This run uses the IHP SG13G2 PDK with a modified .lib file. The gates' delay, capacitance and power values were changed, so the results differ from those of the original IHP SG13G2. The other PDK files (.lef, .gds, wire RC) are unchanged.

[src/rtl/alu_pkg.sv]
// Shared encodings for the pipelined Hack ALU: comp codes, extended ops, FSM states.
package alu_pkg;

    localparam logic [5:0] H_ZERO = 6'b101010;
    localparam logic [5:0] H_ONE  = 6'b111111;
    localparam logic [5:0] H_NEG1 = 6'b111010;
    localparam logic [5:0] H_X    = 6'b001100;
    localparam logic [5:0] H_Y    = 6'b110000;
    localparam logic [5:0] H_NOTX = 6'b001101;
    localparam logic [5:0] H_NOTY = 6'b110001;
    localparam logic [5:0] H_NEGX = 6'b001111;
    localparam logic [5:0] H_NEGY = 6'b110011;
    localparam logic [5:0] H_XP1  = 6'b011111;
    localparam logic [5:0] H_YP1  = 6'b110111;
    localparam logic [5:0] H_XM1  = 6'b001110;
    localparam logic [5:0] H_YM1  = 6'b110010;
    localparam logic [5:0] H_ADD  = 6'b000010;
    localparam logic [5:0] H_XMY  = 6'b010011;
    localparam logic [5:0] H_YMX  = 6'b000111;
    localparam logic [5:0] H_AND  = 6'b000000;
    localparam logic [5:0] H_OR   = 6'b010101;

    localparam logic [2:0] OP_SHL  = 3'b000;
    localparam logic [2:0] OP_SHR  = 3'b001;
    localparam logic [2:0] OP_SAR  = 3'b010;
    localparam logic [2:0] OP_MUL  = 3'b011;
    localparam logic [2:0] OP_DIVU = 3'b100;
    localparam logic [2:0] OP_REMU = 3'b101;

    typedef enum logic [1:0] {IDLE, BUSY, FINISH} state_e;

    function automatic logic is_iter_op(input logic [6:0] op);
        return op[6] && (op[2:0] == OP_MUL || op[2:0] == OP_DIVU || op[2:0] == OP_REMU);
    endfunction

endpackage

[src/rtl/alu_iter.sv]
// Iterative datapath: shift-add multiply or restoring divide, one bit per cycle.
module alu_iter
    import alu_pkg::*;
#(
    parameter int WIDTH = 16
) (
    input  logic             clk,
    input  logic             rst,
    input  logic             start_i,
    input  logic             mode_mul_i,
    input  logic [WIDTH-1:0] a_i,
    input  logic [WIDTH-1:0] b_i,
    output logic             done_o,
    output logic [WIDTH-1:0] prod_o,
    output logic [WIDTH-1:0] quot_o,
    output logic [WIDTH-1:0] rem_o
);
    localparam int CW = $clog2(WIDTH + 1);

    logic [CW-1:0]    cnt_q, cnt_d;
    logic [WIDTH-1:0] p_q, p_d;
    logic [WIDTH-1:0] a_q, a_d;
    logic [WIDTH-1:0] b_q, b_d;
    logic             mul_q, mul_d;
    logic [WIDTH:0]   shifted;

    // p: accumulator (MUL) or partial remainder (DIV); a: multiplier or dividend/quotient
    always_comb begin
        cnt_d   = cnt_q;
        p_d     = p_q;
        a_d     = a_q;
        b_d     = b_q;
        mul_d   = mul_q;
        shifted = {p_q, a_q[WIDTH-1]};
        if (start_i) begin
            cnt_d = CW'(WIDTH);
            p_d   = '0;
            a_d   = a_i;
            b_d   = b_i;
            mul_d = mode_mul_i;
        end else if (cnt_q != '0) begin
            cnt_d = cnt_q - CW'(1);
            if (mul_q) begin
                if (a_q[0]) p_d = p_q + b_q;
                a_d = a_q >> 1;
                b_d = b_q << 1;
            end else if (shifted >= {1'b0, b_q}) begin
                // divisor of zero always lands here: quotient all ones, remainder = dividend
                p_d = WIDTH'(shifted - {1'b0, b_q});
                a_d = {a_q[WIDTH-2:0], 1'b1};
            end else begin
                p_d = shifted[WIDTH-1:0];
                a_d = {a_q[WIDTH-2:0], 1'b0};
            end
        end
    end

    always_ff @(posedge clk or posedge rst) begin
        if (rst) begin
            cnt_q <= '0;
            p_q   <= '0;
            a_q   <= '0;
            b_q   <= '0;
            mul_q <= 1'b0;
        end else begin
            cnt_q <= cnt_d;
            p_q   <= p_d;
            a_q   <= a_d;
            b_q   <= b_d;
            mul_q <= mul_d;
        end
    end

    // High while the final step is being taken this cycle
    assign done_o = (cnt_q == CW'(1));
    assign prod_o = p_q;
    assign quot_o = a_q;
    assign rem_o  = p_q;

endmodule

[src/rtl/alu_pipe.sv]
// Handshaked Hack ALU: single-cycle comp codes and shifts, iterative MUL/DIVU/REMU, registered flags.
module alu_pipe
    import alu_pkg::*;
#(
    parameter int WIDTH = 16
) (
    input  logic             clk,
    input  logic             rst,
    input  logic             in_valid,
    output logic             in_ready,
    input  logic [6:0]       opcode,
    input  logic [WIDTH-1:0] x,
    input  logic [WIDTH-1:0] y,
    output logic             out_valid,
    input  logic             out_ready,
    output logic [WIDTH-1:0] result,
    output logic             zr,
    output logic             ng
);
    localparam int SW = $clog2(WIDTH);

    state_e           state_q, state_d;
    logic [2:0]       op_q, op_d;
    logic [WIDTH-1:0] res_q, res_d;
    logic             zr_q, zr_d, ng_q, ng_d, vld_q, vld_d;

    logic [WIDTH-1:0] single_val, iter_val, wr_val;
    logic [WIDTH-1:0] prod, quot, rem;
    logic [SW-1:0]    sh;
    logic             fire, iter_op, start, wr_en, done, mode_mul;

    assign sh       = y[SW-1:0];
    assign in_ready = (state_q == IDLE) && (!vld_q || out_ready);
    assign fire     = in_valid && in_ready;
    assign iter_op  = is_iter_op(opcode);
    assign mode_mul = (opcode[2:0] == OP_MUL);

    always_comb begin
        single_val = '0;
        if (opcode[6]) begin
            case (opcode[2:0])
                OP_SHL:  single_val = x << sh;
                OP_SHR:  single_val = x >> sh;
                OP_SAR:  single_val = WIDTH'($signed(x) >>> sh);
                default: single_val = '0;
            endcase
        end else begin
            case (opcode[5:0])
                H_ZERO:  single_val = '0;
                H_ONE:   single_val = WIDTH'(1);
                H_NEG1:  single_val = '1;
                H_X:     single_val = x;
                H_Y:     single_val = y;
                H_NOTX:  single_val = ~x;
                H_NOTY:  single_val = ~y;
                H_NEGX:  single_val = -x;
                H_NEGY:  single_val = -y;
                H_XP1:   single_val = x + WIDTH'(1);
                H_YP1:   single_val = y + WIDTH'(1);
                H_XM1:   single_val = x - WIDTH'(1);
                H_YM1:   single_val = y - WIDTH'(1);
                H_ADD:   single_val = x + y;
                H_XMY:   single_val = x - y;
                H_YMX:   single_val = y - x;
                H_AND:   single_val = x & y;
                H_OR:    single_val = x | y;
                default: single_val = '0;
            endcase
        end
    end

    alu_iter #(.WIDTH(WIDTH)) u_iter (
        .clk        (clk),
        .rst        (rst),
        .start_i    (start),
        .mode_mul_i (mode_mul),
        .a_i        (mode_mul ? y : x),
        .b_i        (mode_mul ? x : y),
        .done_o     (done),
        .prod_o     (prod),
        .quot_o     (quot),
        .rem_o      (rem)
    );

    always_comb begin
        case (op_q)
            OP_MUL:  iter_val = prod;
            OP_DIVU: iter_val = quot;
            default: iter_val = rem;
        endcase
    end

    always_comb begin
        state_d = state_q;
        op_d    = op_q;
        start   = 1'b0;
        wr_en   = 1'b0;
        wr_val  = single_val;
        case (state_q)
            IDLE: begin
                if (fire) begin
                    if (iter_op) begin
                        start   = 1'b1;
                        op_d    = opcode[2:0];
                        state_d = BUSY;
                    end else begin
                        wr_en = 1'b1;
                    end
                end
            end
            BUSY: begin
                if (done) state_d = FINISH;
            end
            FINISH: begin
                // Wait here rather than overwrite a result the consumer has not taken
                if (!vld_q || out_ready) begin
                    wr_en   = 1'b1;
                    wr_val  = iter_val;
                    state_d = IDLE;
                end
            end
            default: state_d = IDLE;
        endcase
    end

    always_comb begin
        res_d = res_q;
        zr_d  = zr_q;
        ng_d  = ng_q;
        vld_d = vld_q;
        if (wr_en) begin
            res_d = wr_val;
            zr_d  = (wr_val == '0);
            ng_d  = wr_val[WIDTH-1];
            vld_d = 1'b1;
        end else if (out_ready) begin
            vld_d = 1'b0;
        end
    end

    always_ff @(posedge clk or posedge rst) begin
        if (rst) begin
            state_q <= IDLE;
            op_q    <= '0;
            res_q   <= '0;
            zr_q    <= 1'b1;
            ng_q    <= 1'b0;
            vld_q   <= 1'b0;
        end else begin
            state_q <= state_d;
            op_q    <= op_d;
            res_q   <= res_d;
            zr_q    <= zr_d;
            ng_q    <= ng_d;
            vld_q   <= vld_d;
        end
    end

    assign out_valid = vld_q;
    assign result    = res_q;
    assign zr        = zr_q;
    assign ng        = ng_q;

endmodule

[config.mk]
export PLATFORM = ihp-sg13g2
export DESIGN_NAME = alu_pipe
export DESIGN_NICKNAME = d
export VERILOG_FILES = /design/src/rtl/alu_pkg.sv /design/src/rtl/alu_iter.sv /design/src/rtl/alu_pipe.sv
export SDC_FILE = /design/constraint.sdc
export NUM_CORES = 1
export LEC_CHECK = 0
export ABC_CLOCK_PERIOD_IN_PS = 2500
export BUFFER_PORTS_ARGS = -buffer_cell sg13g2_buf_2
export CORE_ASPECT_RATIO = 1.2
export CORE_UTILIZATION = 50
export CTS_CLUSTER_DIAMETER = 150
export CTS_CLUSTER_SIZE = 4
export DETAILED_ROUTE_END_ITERATION = 8
export LIB_FILES = /design/modified/sg13g2_stdcell_typ_1p20V_25C.lib
export PLACE_DENSITY_LB_ADDON = 0.1
export RECOVER_POWER = 25
export SLEW_MARGIN = 10
export SYNTH_ARGS = -nofsm -noshare
export SYNTH_HDL_FRONTEND = slang
export SYNTH_SLANG_ARGS = --single-unit
[constraint.sdc]
create_clock -name clk -period 2.5 [get_ports clk]
set_input_delay 0.25 -clock clk [delete_from_list [all_inputs] [get_ports clk]]
set_output_delay 0.25 -clock clk [all_outputs]
set_load 0.01 [all_outputs]
[ihp-sg13g2_excerpts/config.mk]
# From ihp-sg13g2/config.mk (excerpt)
# A value set with ?= is a default, which the design's own settings replace.
export DONT_USE_CELLS += \
sg13g2_lgcp_1 \
sg13g2_sighold \
sg13g2_slgcp_1 \
sg13g2_dfrbp_2
export IO_PLACER_V ?= Metal2
export IO_PLACER_H ?= Metal3
export CORE_MARGIN ?= 17.5
export PLACE_DENSITY ?= 0.65
export MIN_ROUTING_LAYER    ?= Metal2
export MAX_ROUTING_LAYER    ?= Metal5
[ihp-sg13g2_excerpts/tech.lef]
# From ihp-sg13g2/lef/sg13g2_tech.lef (excerpt)
LAYER Metal1
  TYPE ROUTING ;
  DIRECTION HORIZONTAL ;
  PITCH 0.42 ;
  WIDTH 0.16 ;
END Metal1
LAYER Metal2
  TYPE ROUTING ;
  DIRECTION VERTICAL ;
  PITCH 0.48 ;
  WIDTH 0.20 ;
END Metal2
LAYER Metal3
  TYPE ROUTING ;
  DIRECTION HORIZONTAL ;
  PITCH 0.42 ;
  WIDTH 0.20 ;
END Metal3
LAYER Metal4
  TYPE ROUTING ;
  DIRECTION VERTICAL ;
  PITCH 0.48 ;
  WIDTH 0.20 ;
END Metal4
LAYER Metal5
  TYPE ROUTING ;
  DIRECTION HORIZONTAL ;
  PITCH 0.42 ;
  WIDTH 0.20 ;
END Metal5
# From ihp-sg13g2/lef/sg13g2_stdcell.lef (excerpt)
SITE CoreSite
  CLASS CORE ;
  SIZE 0.48 BY 3.78 ;
END CoreSite
[ihp-sg13g2_excerpts/setRC.tcl]
# From ihp-sg13g2/setRC.tcl (excerpt)
# Resistance in kohm and capacitance in pF, per um of wire. Final timing uses extracted values instead.
set_layer_rc -layer Metal2 -resistance 2.53519E-03 -capacitance 1.69121E-04
set_layer_rc -layer Metal3 -resistance 1.54329E-03 -capacitance 1.82832E-04
set_layer_rc -layer Metal4 -resistance 6.31424E-04 -capacitance 1.66454E-04
set_layer_rc -layer Metal5 -resistance 6.84051E-04 -capacitance 8.57431E-05
set_wire_rc -signal -resistance 2.07259E-03 -capacitance 1.73072E-04
set_wire_rc -clock -resistance 2.48603E-03 -capacitance 1.44812E-04
[ihp-sg13g2_excerpts/modified/cells.lib]
/* Modified .lib (not the original IHP SG13G2 values) */
/* An excerpt, not the whole library; the values are the modified ones that the flow read. Cells:
   for some kinds of gate, the type with the most total area after synthesis of run 1. It also
   covers part of the worst setup path after layout of run 1. Some of that path's arcs have their
   delay table, with only the index points near the path's slews and loads. Where several tables fit
   an arc's edges, the slowest sets its delay; tables that set no delay on this path are left out.
   Further tables are examples, with their first few index points only. Other cells, attributes and
   tables are omitted. */
/* /design/modified/sg13g2_stdcell_typ_1p20V_25C.lib (modified) */
library (sg13g2_stdcell_typ_1p20V_25C) {
  delay_model : table_lookup;
  capacitive_load_unit (1,pf);
  leakage_power_unit : "1pW";
  time_unit : "1ns";
  voltage_unit : "1V";
  nom_voltage : 1.2;
  power_lut_template (POWER_7x7ds1) {
    variable_1 : input_transition_time;
    variable_2 : total_output_net_capacitance;
  }
  lu_table_template (TIMING_DELAY_7x7ds1) {
    variable_1 : input_net_transition;
    variable_2 : total_output_net_capacitance;
  }
  power_lut_template (passive_POWER_7x1ds1) {
    variable_1 : input_transition_time;
  }
  cell (sg13g2_a21oi_1) {
    area : 9.072;
    cell_leakage_power : 239.257;
    pin (Y) {
      direction : "output";
      function : "!((A1*A2)+B1)";
    }
    pin (A1) {
      direction : "input";
      capacitance : 0.00256183;
    }
    pin (A2) {
      direction : "input";
      capacitance : 0.00259207;
    }
    pin (B1) {
      direction : "input";
      capacitance : 0.00244655;
    }
  }
  cell (sg13g2_a221oi_1) {
    area : 14.5152;
    pin (Y) {
      direction : "output";
      function : "!((A1*A2)+(B1*B2)+C1)";
      timing () {
        related_pin : "A2";
        timing_sense : negative_unate;
        timing_type : combinational;
        when : "(A1 * B1 * !B2 * !C1)";
        cell_rise (TIMING_DELAY_7x7ds1) {
          index_1 ("0.0186, 0.0966, 0.174");
          index_2 ("0.001, 0.0234");
          values ( \
            "0.0604967, 0.162322", \
            "0.0759329, 0.1784", \
            "0.0864195, 0.190343" \
          );
        }
      }
    }
    pin (A1) {
      direction : "input";
      capacitance : 0.00252157;
    }
    pin (A2) {
      direction : "input";
      capacitance : 0.0025521;
    }
    pin (B1) {
      direction : "input";
      capacitance : 0.00248585;
    }
    pin (B2) {
      direction : "input";
      capacitance : 0.0025675;
    }
    pin (C1) {
      direction : "input";
      capacitance : 0.00242752;
    }
  }
  cell (sg13g2_and2_1) {
    area : 9.072;
    cell_leakage_power : 235.313;
    pin (X) {
      direction : "output";
      function : "(A*B)";
      timing () {
        related_pin : "A";
        timing_sense : positive_unate;
        timing_type : combinational;
        cell_rise (TIMING_DELAY_7x7ds1) {
          index_1 ("0.0186, 0.0966");
          index_2 ("0.001, 0.0234, 0.039");
          values ( \
            "0.0331487, 0.067541, 0.0893925", \
            "0.0492436, 0.0841225, 0.105936" \
          );
        }
      }
    }
    pin (A) {
      direction : "input";
      capacitance : 0.0021866;
    }
    pin (B) {
      direction : "input";
      capacitance : 0.00218106;
    }
  }
  cell (sg13g2_buf_1) {
    area : 7.2576;
    cell_leakage_power : 196.364;
    pin (X) {
      direction : "output";
      function : "A";
      timing () {
        related_pin : "A";
        timing_sense : positive_unate;
        timing_type : combinational;
        cell_rise (TIMING_DELAY_7x7ds1) {
          index_1 ("0.0186, 0.0966");
          index_2 ("0.0234, 0.039, 0.0648");
          values ( \
            "0.107243, 0.147769, 0.214662", \
            "0.138782, 0.179374, 0.246162" \
          );
        }
      }
    }
    pin (A) {
      direction : "input";
      capacitance : 0.0024671;
    }
  }
  cell (sg13g2_dfrbpq_1) {
    area : 48.9888;
    cell_leakage_power : 1015.93;
    pin (Q) {
      direction : "output";
      function : "IQ";
      timing () {
        related_pin : "CLK";
        timing_sense : non_unate;
        timing_type : rising_edge;
        cell_rise (TIMING_DELAY_7x7ds1) {
          index_1 ("0.0186, 0.0966");
          index_2 ("0.001, 0.0234");
          values ( \
            "0.0812822, 0.115209", \
            "0.100819, 0.135045" \
          );
        }
      }
    }
    pin (CLK) {
      direction : "input";
      capacitance : 0.00238192;
      internal_power () {
        rise_power (passive_POWER_7x1ds1) {
          index_1 ("0.0186, 0.0966");
          values ( \
            "0.00850604, 0.00820859" \
          );
        }
      }
    }
    pin (D) {
      direction : "input";
      capacitance : 0.00122087;
    }
    pin (RESET_B) {
      direction : "input";
      capacitance : 0.00437453;
    }
    ff (IQ,IQN) {
      clear : "RESET_B'";
      clocked_on : "CLK";
      next_state : "D";
    }
  }
  cell (sg13g2_inv_1) {
    area : 5.4432;
    cell_leakage_power : 103.325;
    pin (Y) {
      direction : "output";
      function : "!(A)";
      timing () {
        related_pin : "A";
        timing_sense : negative_unate;
        timing_type : combinational;
        cell_rise (TIMING_DELAY_7x7ds1) {
          index_1 ("0.0186, 0.0966, 0.174");
          index_2 ("0.001, 0.0234");
          values ( \
            "0.0121332, 0.0500892", \
            "0.0235017, 0.0751536", \
            "0.029181, 0.0950077" \
          );
        }
      }
    }
    pin (A) {
      direction : "input";
      capacitance : 0.00237998;
    }
  }
  cell (sg13g2_mux2_1) {
    area : 18.144;
    cell_leakage_power : 477.898;
    pin (X) {
      direction : "output";
      function : "(!S*A0)+(S*A1)";
      timing () {
        related_pin : "A0";
        timing_sense : positive_unate;
        timing_type : combinational;
        cell_rise (TIMING_DELAY_7x7ds1) {
          index_1 ("0.0186, 0.0966, 0.174");
          index_2 ("0.001, 0.0234, 0.039");
          values ( \
            "0.0513233, 0.0972002, 0.126037", \
            "0.0743939, 0.120487, 0.149386", \
            "0.0900933, 0.136767, 0.165759" \
          );
        }
      }
      internal_power () {
        related_pin : "S";
        rise_power (POWER_7x7ds1) {
          index_1 ("0.0186, 0.0966, 0.174");
          index_2 ("0.001, 0.0234, 0.039");
          values ( \
            "0.00499222, 0.00520155, 0.00521668", \
            "0.00494199, 0.0051407, 0.00517282", \
            "0.00492483, 0.0050846, 0.00511848" \
          );
        }
      }
    }
    pin (A0) {
      direction : "input";
      capacitance : 0.00228005;
    }
    pin (A1) {
      direction : "input";
      capacitance : 0.00236538;
    }
    pin (S) {
      direction : "input";
      capacitance : 0.00414125;
    }
  }
  cell (sg13g2_nand2_1) {
    area : 7.2576;
    cell_leakage_power : 189.302;
    pin (Y) {
      direction : "output";
      function : "!(A*B)";
    }
    pin (A) {
      direction : "input";
      capacitance : 0.00308795;
    }
    pin (B) {
      direction : "input";
      capacitance : 0.00318659;
    }
  }
  cell (sg13g2_nand4_1) {
    area : 10.8864;
    pin (Y) {
      direction : "output";
      function : "!(A*B*C*D)";
      timing () {
        related_pin : "D";
        timing_sense : negative_unate;
        timing_type : combinational;
        cell_rise (TIMING_DELAY_7x7ds1) {
          index_1 ("0.0186, 0.0966, 0.174");
          index_2 ("0.001, 0.0234");
          values ( \
            "0.0300756, 0.0881021", \
            "0.0594691, 0.126682", \
            "0.0770494, 0.158757" \
          );
        }
      }
    }
    pin (A) {
      direction : "input";
      capacitance : 0.003072;
    }
    pin (B) {
      direction : "input";
      capacitance : 0.00322106;
    }
    pin (C) {
      direction : "input";
      capacitance : 0.0032411;
    }
    pin (D) {
      direction : "input";
      capacitance : 0.00320929;
    }
  }
  cell (sg13g2_nor2_1) {
    area : 7.2576;
    cell_leakage_power : 101.167;
    pin (Y) {
      direction : "output";
      function : "!(A+B)";
    }
    pin (A) {
      direction : "input";
      capacitance : 0.00325353;
    }
    pin (B) {
      direction : "input";
      capacitance : 0.00312339;
    }
  }
  cell (sg13g2_nor4_2) {
    area : 21.7728;
    pin (Y) {
      direction : "output";
      function : "!(A+B+C+D)";
      timing () {
        related_pin : "C";
        timing_sense : negative_unate;
        timing_type : combinational;
        cell_fall (TIMING_DELAY_7x7ds1) {
          index_1 ("0.174, 0.3294");
          index_2 ("0.001, 0.0468");
          values ( \
            "0.0602031, 0.135902", \
            "0.0778151, 0.181436" \
          );
        }
      }
    }
    pin (A) {
      direction : "input";
      capacitance : 0.006162;
    }
    pin (B) {
      direction : "input";
      capacitance : 0.00611736;
    }
    pin (C) {
      direction : "input";
      capacitance : 0.0060691;
    }
    pin (D) {
      direction : "input";
      capacitance : 0.00592135;
    }
  }
  cell (sg13g2_o21ai_1) {
    area : 9.072;
    cell_leakage_power : 157.034;
    pin (Y) {
      direction : "output";
      function : "!((A1+A2)*B1)";
      timing () {
        related_pin : "A2";
        timing_sense : negative_unate;
        timing_type : combinational;
        cell_fall (TIMING_DELAY_7x7ds1) {
          index_1 ("0.0186, 0.0966, 0.174");
          index_2 ("0.001, 0.0234, 0.039");
          values ( \
            "0.0369631, 0.125653, 0.185988", \
            "0.0588117, 0.158617, 0.219732", \
            "0.070755, 0.185793, 0.249805" \
          );
        }
      }
      internal_power () {
        related_pin : "B1";
        rise_power (POWER_7x7ds1) {
          index_1 ("0.0186, 0.0966, 0.174");
          index_2 ("0.001, 0.0234");
          values ( \
            "0.00155353, 0.00202463", \
            "0.00141284, 0.00180812", \
            "0.00154886, 0.00167542" \
          );
        }
      }
    }
    pin (A1) {
      direction : "input";
      capacitance : 0.00296696;
    }
    pin (A2) {
      direction : "input";
      capacitance : 0.00293973;
    }
    pin (B1) {
      direction : "input";
      capacitance : 0.00282447;
    }
  }
  cell (sg13g2_or3_2) {
    area : 14.5152;
    pin (X) {
      direction : "output";
      function : "(A+B+C)";
      timing () {
        related_pin : "A";
        timing_sense : positive_unate;
        timing_type : combinational;
        cell_rise (TIMING_DELAY_7x7ds1) {
          index_1 ("0.0966, 0.174");
          index_2 ("0.001, 0.0468");
          values ( \
            "0.0744944, 0.121344", \
            "0.0942537, 0.142381" \
          );
        }
      }
    }
    pin (A) {
      direction : "input";
      capacitance : 0.00271497;
    }
    pin (B) {
      direction : "input";
      capacitance : 0.00264762;
    }
    pin (C) {
      direction : "input";
      capacitance : 0.00251655;
    }
  }
  cell (sg13g2_or4_1) {
    area : 14.5152;
    cell_leakage_power : 201.057;
    pin (X) {
      direction : "output";
      function : "(A+B+C+D)";
    }
    pin (A) {
      direction : "input";
      capacitance : 0.00271724;
    }
    pin (B) {
      direction : "input";
      capacitance : 0.00262201;
    }
    pin (C) {
      direction : "input";
      capacitance : 0.00258761;
    }
    pin (D) {
      direction : "input";
      capacitance : 0.0025014;
    }
  }
  cell (sg13g2_xnor2_1) {
    area : 14.5152;
    cell_leakage_power : 286.307;
    pin (Y) {
      direction : "output";
      function : "!(A^B)";
      timing () {
        related_pin : "A";
        timing_sense : non_unate;
        timing_type : combinational;
        cell_rise (TIMING_DELAY_7x7ds1) {
          index_1 ("0.0186, 0.0966, 0.174");
          index_2 ("0.001, 0.0234, 0.039");
          values ( \
            "0.0320937, 0.109985, 0.163045", \
            "0.0483433, 0.128964, 0.182239", \
            "0.0584378, 0.145357, 0.199091" \
          );
        }
      }
    }
    pin (A) {
      direction : "input";
      capacitance : 0.00421634;
    }
    pin (B) {
      direction : "input";
      capacitance : 0.00381623;
    }
  }
}
# results with the modified .lib
Cells and area after synthesis of run 1, for the excerpt's cell types
{ "synth_cells_by_type": {"columns": ["cell_type", "n", "area_um2"], "rows": [
  ["dfrbpq_1", 77, 3772.1],
  ["o21ai_1", 239, 2168.2],
  ["mux2_1", 97, 1760.0],
  ["buf_1", 215, 1560.4],
  ["a21oi_1", 165, 1496.9],
  ["nand2_1", 205, 1487.8],
  ["nor2_1", 153, 1110.4],
  ["a221oi_1", 73, 1059.6],
  ["xnor2_1", 50, 725.8],
  ["nand4_1", 41, 446.3],
  ["or4_1", 27, 391.9],
  ["inv_1", 68, 370.1],
  ["and2_1", 40, 362.9],
  ["nor4_2", 11, 239.5],
  ["or3_2", 1, 14.5],
  ["other types (23)", 602, 6959.9],
  ["total", 2064, 23926.3]
]} }

Cell delays on the worst setup path of the routed design of run 1
Loads are pin plus wire capacitance. Wire resistance can move a delay away from a plain table lookup.
{ "layout_path_start": {"path_kind": "register to register", "launch_clock_arrival_ns": 0.2841} }
{ "layout_path_arcs": {"columns": ["cell_type", "pins", "edge_in_out", "wire_delay_in_ns", "in_slew_ns", "load_pF", "cell_delay_ns", "t_out_ns"], "rows": [
  ["dfrbpq_1", "CLK->Q", "rise->rise", 0.0000, 0.0257, 0.0175, 0.1080, 0.3922],
  ["buf_1", "A->X", "rise->rise", 0.0001, 0.0411, 0.0247, 0.1196, 0.5119],
  ["nand3b_1", "B->Y", "rise->fall", 0.0001, 0.0993, 0.0085, 0.1147, 0.6266],
  ["nand3_1", "B->Y", "fall->rise", 0.0001, 0.0873, 0.0087, 0.0706, 0.6973],
  ["nand4_1", "D->Y", "rise->fall", 0.0001, 0.0551, 0.0156, 0.1868, 0.8842],
  ["a221oi_1", "B1->Y", "fall->rise", 0.0003, 0.1782, 0.0271, 0.1967, 1.0811],
  ["nor4_2", "C->Y", "rise->fall", 0.0004, 0.1989, 0.0198, 0.0958, 1.1774],
  ["nor3_1", "A->Y", "fall->rise", 0.0004, 0.0754, 0.0056, 0.1136, 1.2914],
  ["o21ai_1", "A2->Y", "rise->fall", 0.0001, 0.0896, 0.0232, 0.1544, 1.4458],
  ["a221oi_1", "B1->Y", "fall->rise", 0.0007, 0.1412, 0.0112, 0.1163, 1.5628],
  ["nor3_2", "A->Y", "rise->fall", 0.0002, 0.1029, 0.0242, 0.0788, 1.6417],
  ["a221oi_1", "A2->Y", "fall->rise", 0.0004, 0.0540, 0.0221, 0.1637, 1.8057],
  ["or3_2", "A->X", "rise->rise", 0.0005, 0.1687, 0.0420, 0.1353, 1.9415],
  ["buf_1", "A->X", "rise->rise", 0.0011, 0.0622, 0.0366, 0.1587, 2.1013],
  ["nand3_1", "C->Y", "rise->fall", 0.0009, 0.1436, 0.0048, 0.1038, 2.2061],
  ["nand4_1", "D->Y", "fall->rise", 0.0000, 0.1107, 0.0024, 0.0672, 2.2733]
]} }
{ "layout_path_end": {"t_arrival_ns": 2.2734, "required_ns": 2.7213, "setup_slack_ns": 0.4479} }

# results with the modified .lib
==> impl_metrics.tcl, run 1 <==
set metrics [dict create \
    critPathMaxStageDelay_ns 0.20 \
    num_vias 15390 \
    ys_seq_area_frac 0.1577 \
    drtPass1Iterations 5 \
    status "finished with violations" \
    grt_pass1_vias 14150 \
    setup_violations 0 \
    critPathArrivalTime_ns 2.27 \
    io_buffers 62 \
    cts_resized 0 \
    hpwl_mm 55.07 \
    min_period_over_period 0.8208 \
    diodes 0 \
    cts_hold_buf 0 \
    num_rows 63 \
    fin_setup_tns_ns 0 \
    numCtsBuffers 17 \
    reg2reg_depth 15 \
    synth_nets 2107 \
    drtIter0Drc 1417 \
    critical_path_class "flop to flop" \
    die_w_um 234.7 \
    crit_path_cell_trace "buf_1, nand3b_1, nand3_1, nand4_1, a221oi_1, nor4_2, nor3_1, o21ai_1, a221oi_1, nor3_2, a221oi_1, or3_2, buf_1, nand3_1, nand4_1" \
    slew_viol_final 0 \
    post_drt_wl_per_cell_um 31.82 \
    max_freq_ghz 0.4873 \
    ys_ff_latch 77 \
    cts_max_path_buffers 2 \
    die_y_um 274.6 \
    fin_crit_ns 2.052 \
    clockRootBuffer "buf_8" \
    rrSetupSlack_ns 0.45 \
    crit_top_cell "a221oi_1" \
    syn_avg_cell_area_um2 11.59 \
    holdCritPathClass "flop to flop" \
    holdPathStages 2 \
    cts_tree "done" \
    p_leak_uw 3.529 \
    grt_usage 0.1321 \
    postRouteWirelength_mm 66.19 \
    die_area_um2 64460 \
    areaGrowthSynthToFinish_pct 1.069 \
    worstMarginPinSlew_ns 0.7070 \
    num_io_pins 63 \
    antenna_found_initial 0 \
    coreArea_um2 47440 \
    ys.flop_type "dfrbpq_1" \
    violations "max-fanout violations" \
    critical_path_required_ns 2.72 \
    clk_pin_slew_ns 0.03 \
    finalWorstSetupSlack_ns 0.4479 \
    drv_fanout 1 \
    nWellTaps 0 \
    drive_above_1_share 0.05865 \
    crit_path_start_kind "flop" \
    viasPerCell 7.398 \
    ir_drop_mv 18.13 \
    yosys.cell_types.count 38 \
    hold_ws_ns 0.1427 \
    post-cts-setup-buffer-count 0 \
    insertion_delay_ns 0.29 \
    min_to "result[13]" \
    preCtsSetupSlack_ns 0.2993 \
    finalHoldViolations 0 \
    rsz0062_at_grt "no" \
    netlist_area_um2 23930 \
    initial_core_util 0.5044 \
    cp-end-kind "flop" \
    cap_violations 0 \
    crit_path_max_fanout 8 \
    grt_max_degree 17 \
    clock_skew_ns 0.004508 \
    slew_headroom 0.7180 \
    worstSetupStartpoint "u_iter.b_q[1]" \
    layout.nets 2122 \
    grt_pass1_wl_mm 99.29 \
    synthCells 2064 \
    grt-ovfl-total 0 \
    rr_endpoint "u_iter.prod_o[0]" \
    drcViolationCount 0 \
    postRouteAntennaNets 0 \
    slowest_stage "a221oi_1" \
    pwr_density_cell_nw_per_um2 277.7 \
    clock-sinks 77 \
    min-delay-start "result[13]" \
    r2r_start "u_iter.b_q[1]" \
    gp_congestion 0.6151 \
    yosys_warnings 1 \
    htreeDepth 4 \
]
## final cells by class
| cell class | instances | area (µm²) |
|---|---|---|
| Timing Repair Buffer | 297 | 2295 |
| Multi-Input combinational cell | 1618 | 16980 |
| Inverter | 68 | 370.1 |
| Fill cell | 3013 | 23250 |
| Clock buffer | 20 | 771.1 |
| Sequential cell | 77 | 3772 |
## worst max-delay path by stage
stage,endpoint,slack (ns),cells after the start
final,u_iter.prod_o[0],0.45,15
after global routing,u_iter.prod_o[0],0.28,15
after CTS,u_iter.prod_o[0],0.47,15
after detailed placement,zr,0.30,16
after global placement,zr,0.33,16
after floorplan,zr,0.61,20
## Yosys cell counts, types with 12 or more instances
cell / instances / area [µm²]
mux2_1: 97 / 1760
a221oi_1: 73 / 1060
nand4_1: 41 / 446.3
a21o_1: 39 / 495.3
or4_1: 27 / 391.9
nand3b_1: 17 / 215.9
nand2_1: 205 / 1488
nor3_1: 87 / 789.3
a22oi_1: 52 / 564.1
or3_1: 20 / 254.0
and3_1: 15 / 190.5
buf_8: 18 / 424.6
dfrbpq_1: 77 / 3772
buf_4: 25 / 362.9
nor2_1: 153 / 1110
and2_1: 40 / 362.9
nor4_1: 34 / 370.1
buf_2: 41 / 372.0
and4_1: 12 / 174.2
nand2b_1: 42 / 381.0
buf_1: 215 / 1560
xnor2_1: 50 / 725.8
a21oi_1: 165 / 1497
nor2b_1: 47 / 426.4
nand3_1: 89 / 807.4
or2_1: 19 / 172.4
o21ai_1: 239 / 2168
inv_1: 68 / 370.1
## worst max-delay path, delay by kind of cell, from the launching register on
| kind | cells | cell delay [ns] |
|---|---|---|
| buffers and inverters | 2 | 0.28 |
| AO/OA/AOI/OAI | 4 | 0.63 |
| flip-flops | 1 | 0.11 |
| AND/OR/NAND/NOR | 9 | 0.97 |
## sequential cells by signal (all words and copies together) (netlist names)
name	count
u_iter.prod_o	16
state_q	2
u_iter.quot_o	16
u_iter.mul_q	1
op_q	3
u_iter.cnt_q	5
out_valid	1
zr	1
result	16
u_iter.b_q	16
## per-layer routing
metal	wire length, µm	global-route usage	vias up
Metal5	86	0	-
Metal3	26570	0.1874	830
Metal1	-	-	7367
Metal2	32260	0.3399	7176
Metal4	7261	0.01718	15
## cells by family after synthesis
group           synth area share
compound gates            0.2417
xor+xnor                 0.03640
buf+inv                   0.1329
flops                     0.1577
mux                      0.09108
simple gates              0.3402
## power breakdown
| group | total (µW) | switching [µW] | internal, µW |
|---|---|---|---|
| sequential | 2250 | 357 | 1890 |
| combinational | 3520 | 2420 | 1100 |
| clock | 950 | 413 | 533 |
## layout by cell type, fill, tap and decap left out, types with 50 or more instances in the layout
| master | synthesis | final |
|---|---|---|
| nor3_1 | 87 | 87 |
| a22oi_1 | 52 | 52 |
| dfrbpq_1 | 77 | 77 |
| a21oi_1 | 165 | 165 |
| nand3_1 | 89 | 89 |
| o21ai_1 | 239 | 239 |
| nand2_1 | 205 | 205 |
| a221oi_1 | 73 | 73 |
| buf_2 | 41 | 69 |
| buf_1 | 215 | 229 |
| inv_1 | 68 | 68 |
| nor2_1 | 153 | 153 |
| mux2_1 | 97 | 97 |
| xnor2_1 | 50 | 50 |
## metrics by stage
stage | cell area [µm²] | cells | utilization | total power [µW]
after global routing | 24180 | 2080 | 0.5098 | 7311
after global placement | 23410 | 2060 | 0.4936 | 5661
after floorplan | 23930 | 2064 | - | 4808
after CTS | 24190 | 2080 | 0.5098 | 6710
after detailed placement | 23410 | 2060 | 0.4936 | 5727
final | 24180 | 2080 | 0.5098 | 6717
(Power assumes the default switching activity.)
==> inputs of run 2 (changes only) <==
- ABC_AREA: not set -> 1
- ABC_CLOCK_PERIOD_IN_PS: 2500 -> 2000
- clock period: 2.5 -> 2 ns (I/O delays scaled with it)
# results with the modified .lib
==> impl_metrics.tcl, run 2 <==
set metrics [dict create \
    die_area_um2 53700 \
    netlist_area_um2 19330 \
    gp_congestion 0.5495 \
    pwr_density_cell_nw_per_um2 398.4 \
    path_depth 29 \
    reg2reg_depth 29 \
    crit_path_max_fanout 8 \
    final_common_cell "a21oi_1" \
    fin_total_pwr_uw 7952 \
    wl_metal4_mm 5.752 \
    multiInputGateArea_um2 11760 \
    num_rows 56 \
    nWellTaps 0 \
    r2r_start "u_iter.quot_o[15]" \
    insertion_delay_ns 0.29 \
    postRouteAntennaNets 0 \
    seq_area_um2 3772 \
    slowest_stage "buf_1" \
    cap_violations 0 \
    post_drt_wl_per_cell_um 27.40 \
    drcViolationCount 0 \
    synth_top_area_frac 0.1952 \
    yosysTopAreaCell "dfrbpq_1" \
    fillers 2462 \
    p_seq_frac 0.352 \
    cts_tree "done" \
    cts_hold_buf 0 \
    critPathArrivalTime_ns 1.82 \
    drv_fanout 1 \
    cp-end-kind "flop" \
    cts_resized 0 \
    initial_core_util 0.5100 \
    htreeDepth 4 \
    diodes 0 \
    drtIter0Drc 1115 \
    antenna_found_initial 0 \
    grt_pass1_vias 11340 \
    num_io_pins 63 \
    ys.flop_type "dfrbpq_1" \
    ir_drop_mv 9.288 \
    slew_viol_final 0 \
    wl_metal2_mm 25.59 \
    sw_frac_of_total 0.4747 \
    crit_path_start_kind "flop" \
    clock-sinks 77 \
    areaGrowthSynthToFinish_pct 3.267 \
    clk_pin_slew_ns 0.03 \
    fin_setup_tns_ns 0 \
    p_leak_uw 2.702 \
    drtPass1Iterations 5 \
    rrSetupSlack_ns 0.41 \
    min_period_over_period 0.7938 \
    worstMarginPinSlew_ns 0.3770 \
    synth_area_leaders "dfrbpq_1 20%, a21oi_1 17%, nor2_1 13%" \
    grt_pass1_wl_mm 78.78 \
    finalHoldViolations 0 \
    crit_top_cell "a21oi_1" \
    syn_avg_cell_area_um2 10.60 \
    max_freq_ghz 0.6299 \
    critPathMaxStageDelay_ns 0.17 \
    path_buf_inv 6 \
    dr_wl_metal3_mm 20.49 \
    rr_endpoint "u_iter.prod_o[1]" \
    endpoint "u_iter.prod_o[1]" \
    synth_nets 1867 \
    layout.nets 1937 \
    status "finished with violations" \
    ys_seq_area_frac 0.1952 \
    yosys_warnings 1 \
    critical_path_required_ns 2.23 \
    drive_above_1_share 0.1066 \
    synthMostInstantiatedCell "a21oi_1" \
    layout_common_cells "370 x a21oi_1, 338 x nor2_1, 336 x inv_1" \
    critical_path_class "flop to flop" \
    holdCritPathClass "input port to flop" \
    rsz0062_at_grt "no" \
    numCtsBuffers 17 \
    coreArea_um2 37900 \
    viasPerCell 6.552 \
    power_frac_comb 0.498 \
    post-cts-setup-buffer-count 0 \
    cts_max_path_buffers 2 \
    ys_ff_latch 77 \
    synthCells 1824 \
    grt_max_degree 17 \
    fin_crit_ns 1.588 \
    preCtsSetupSlack_ns 0.1925 \
    min-delay-start "opcode[2]" \
    num_vias 12420 \
    die_y_um 250.4 \
    worstSetupStartpoint "u_iter.quot_o[15]" \
    yosys.cell_types.count 37 \
    finalWorstSetupSlack_ns 0.4124 \
    synthTopCellsByCount "370 x a21oi_1, 338 x nor2_1, 336 x inv_1" \
    io_buffers 62 \
    grt-ovfl-total 0 \
    internal_power_uw 4174 \
    die_w_um 214.5 \
    p_sw_uw 3775 \
    grt_usage 0.1292 \
    hpwl_mm 44.29 \
    postRouteWirelength_mm 51.93 \
    slew_headroom 0.8496 \
    violations "max-fanout violations" \
    clock_skew_ns 0.01148 \
    clockRootBuffer "buf_8" \
    setup_violations 0 \
    critPathTopFamily "compound AO/OA/AOI/OAI gates" \
    pwr-share-clk 0.150 \
]
-- run 2: cell types whose count changed after synthesis, sizes merged, moves of 38 or more --
cell	before	now
nand2	206	99
nand3	89	8
buf	301	142
nor4	45	5
mux2	97	11
inv	68	374
a21oi	165	404
nor2	159	359
o21ai	239	20
nor3	96	24
nand4	41	3
-- run 2: power by group through the flow --
stage	clock network, µW	logic [µW]	registers [µW]
6_report	1200	3960	2800
5_1_grt	1270	4520	2870
4_1_cts	1210	3920	2800
3_5_place_dp	0	3890	2810
3_3_place_gp	0	3840	2800
2_1_floorplan	0	2970	2630
-- run 2: metal layers --
metal / track usage / part of all wire / up-vias
Metal1: - / - / 6031
Metal2: 0.3393 / 0.49 / 5668
Metal3: 0.1792 / 0.39 / 703
Metal4: 0.01569 / 0.11 / 14
Metal5: 0.0003959 / 0.0020 / -
-- run 2: per-stage QoR --
step,util,hold WS (ns),cell area (µm²),instances
6_report,0.5266,0.06586,19960,1895
5_1_grt,0.5266,0.05246,19960,1895
4_1_cts,0.5267,0.03041,19960,1895
3_5_place_dp,0.5064,0.1473,19190,1875
3_3_place_gp,0.5064,0.1407,19190,1875
2_1_floorplan,-,0.1344,19330,1824
-- run 2: how the worst min path moves through the flow --
stage                    to  slack (ns)  cells past startpoint
4_1_cts        u_iter.mul_q        0.03                      2
3_5_place_dp        op_q[2]        0.15                      2
3_3_place_gp        op_q[2]        0.14                      2
5_1_grt        u_iter.mul_q        0.05                      2
6_report       u_iter.mul_q        0.07                      2
2_1_floorplan       op_q[2]        0.13                      2
-- run 2: cell type report --
class,count,share of cell area
multi-input cells,1231,0.5891
repair buffers,193,0.07636
clock buffers,20,0.03864
inverters,374,0.1069
flip-flops and latches,77,0.1890
-- run 2: kinds of logic after synthesis --
logic type / synth area share
compound gates: 0.2897
xor+xnor: 0.06535
buf+inv: 0.1965
flops: 0.1952
mux: 0.01033
simple gates: 0.2429
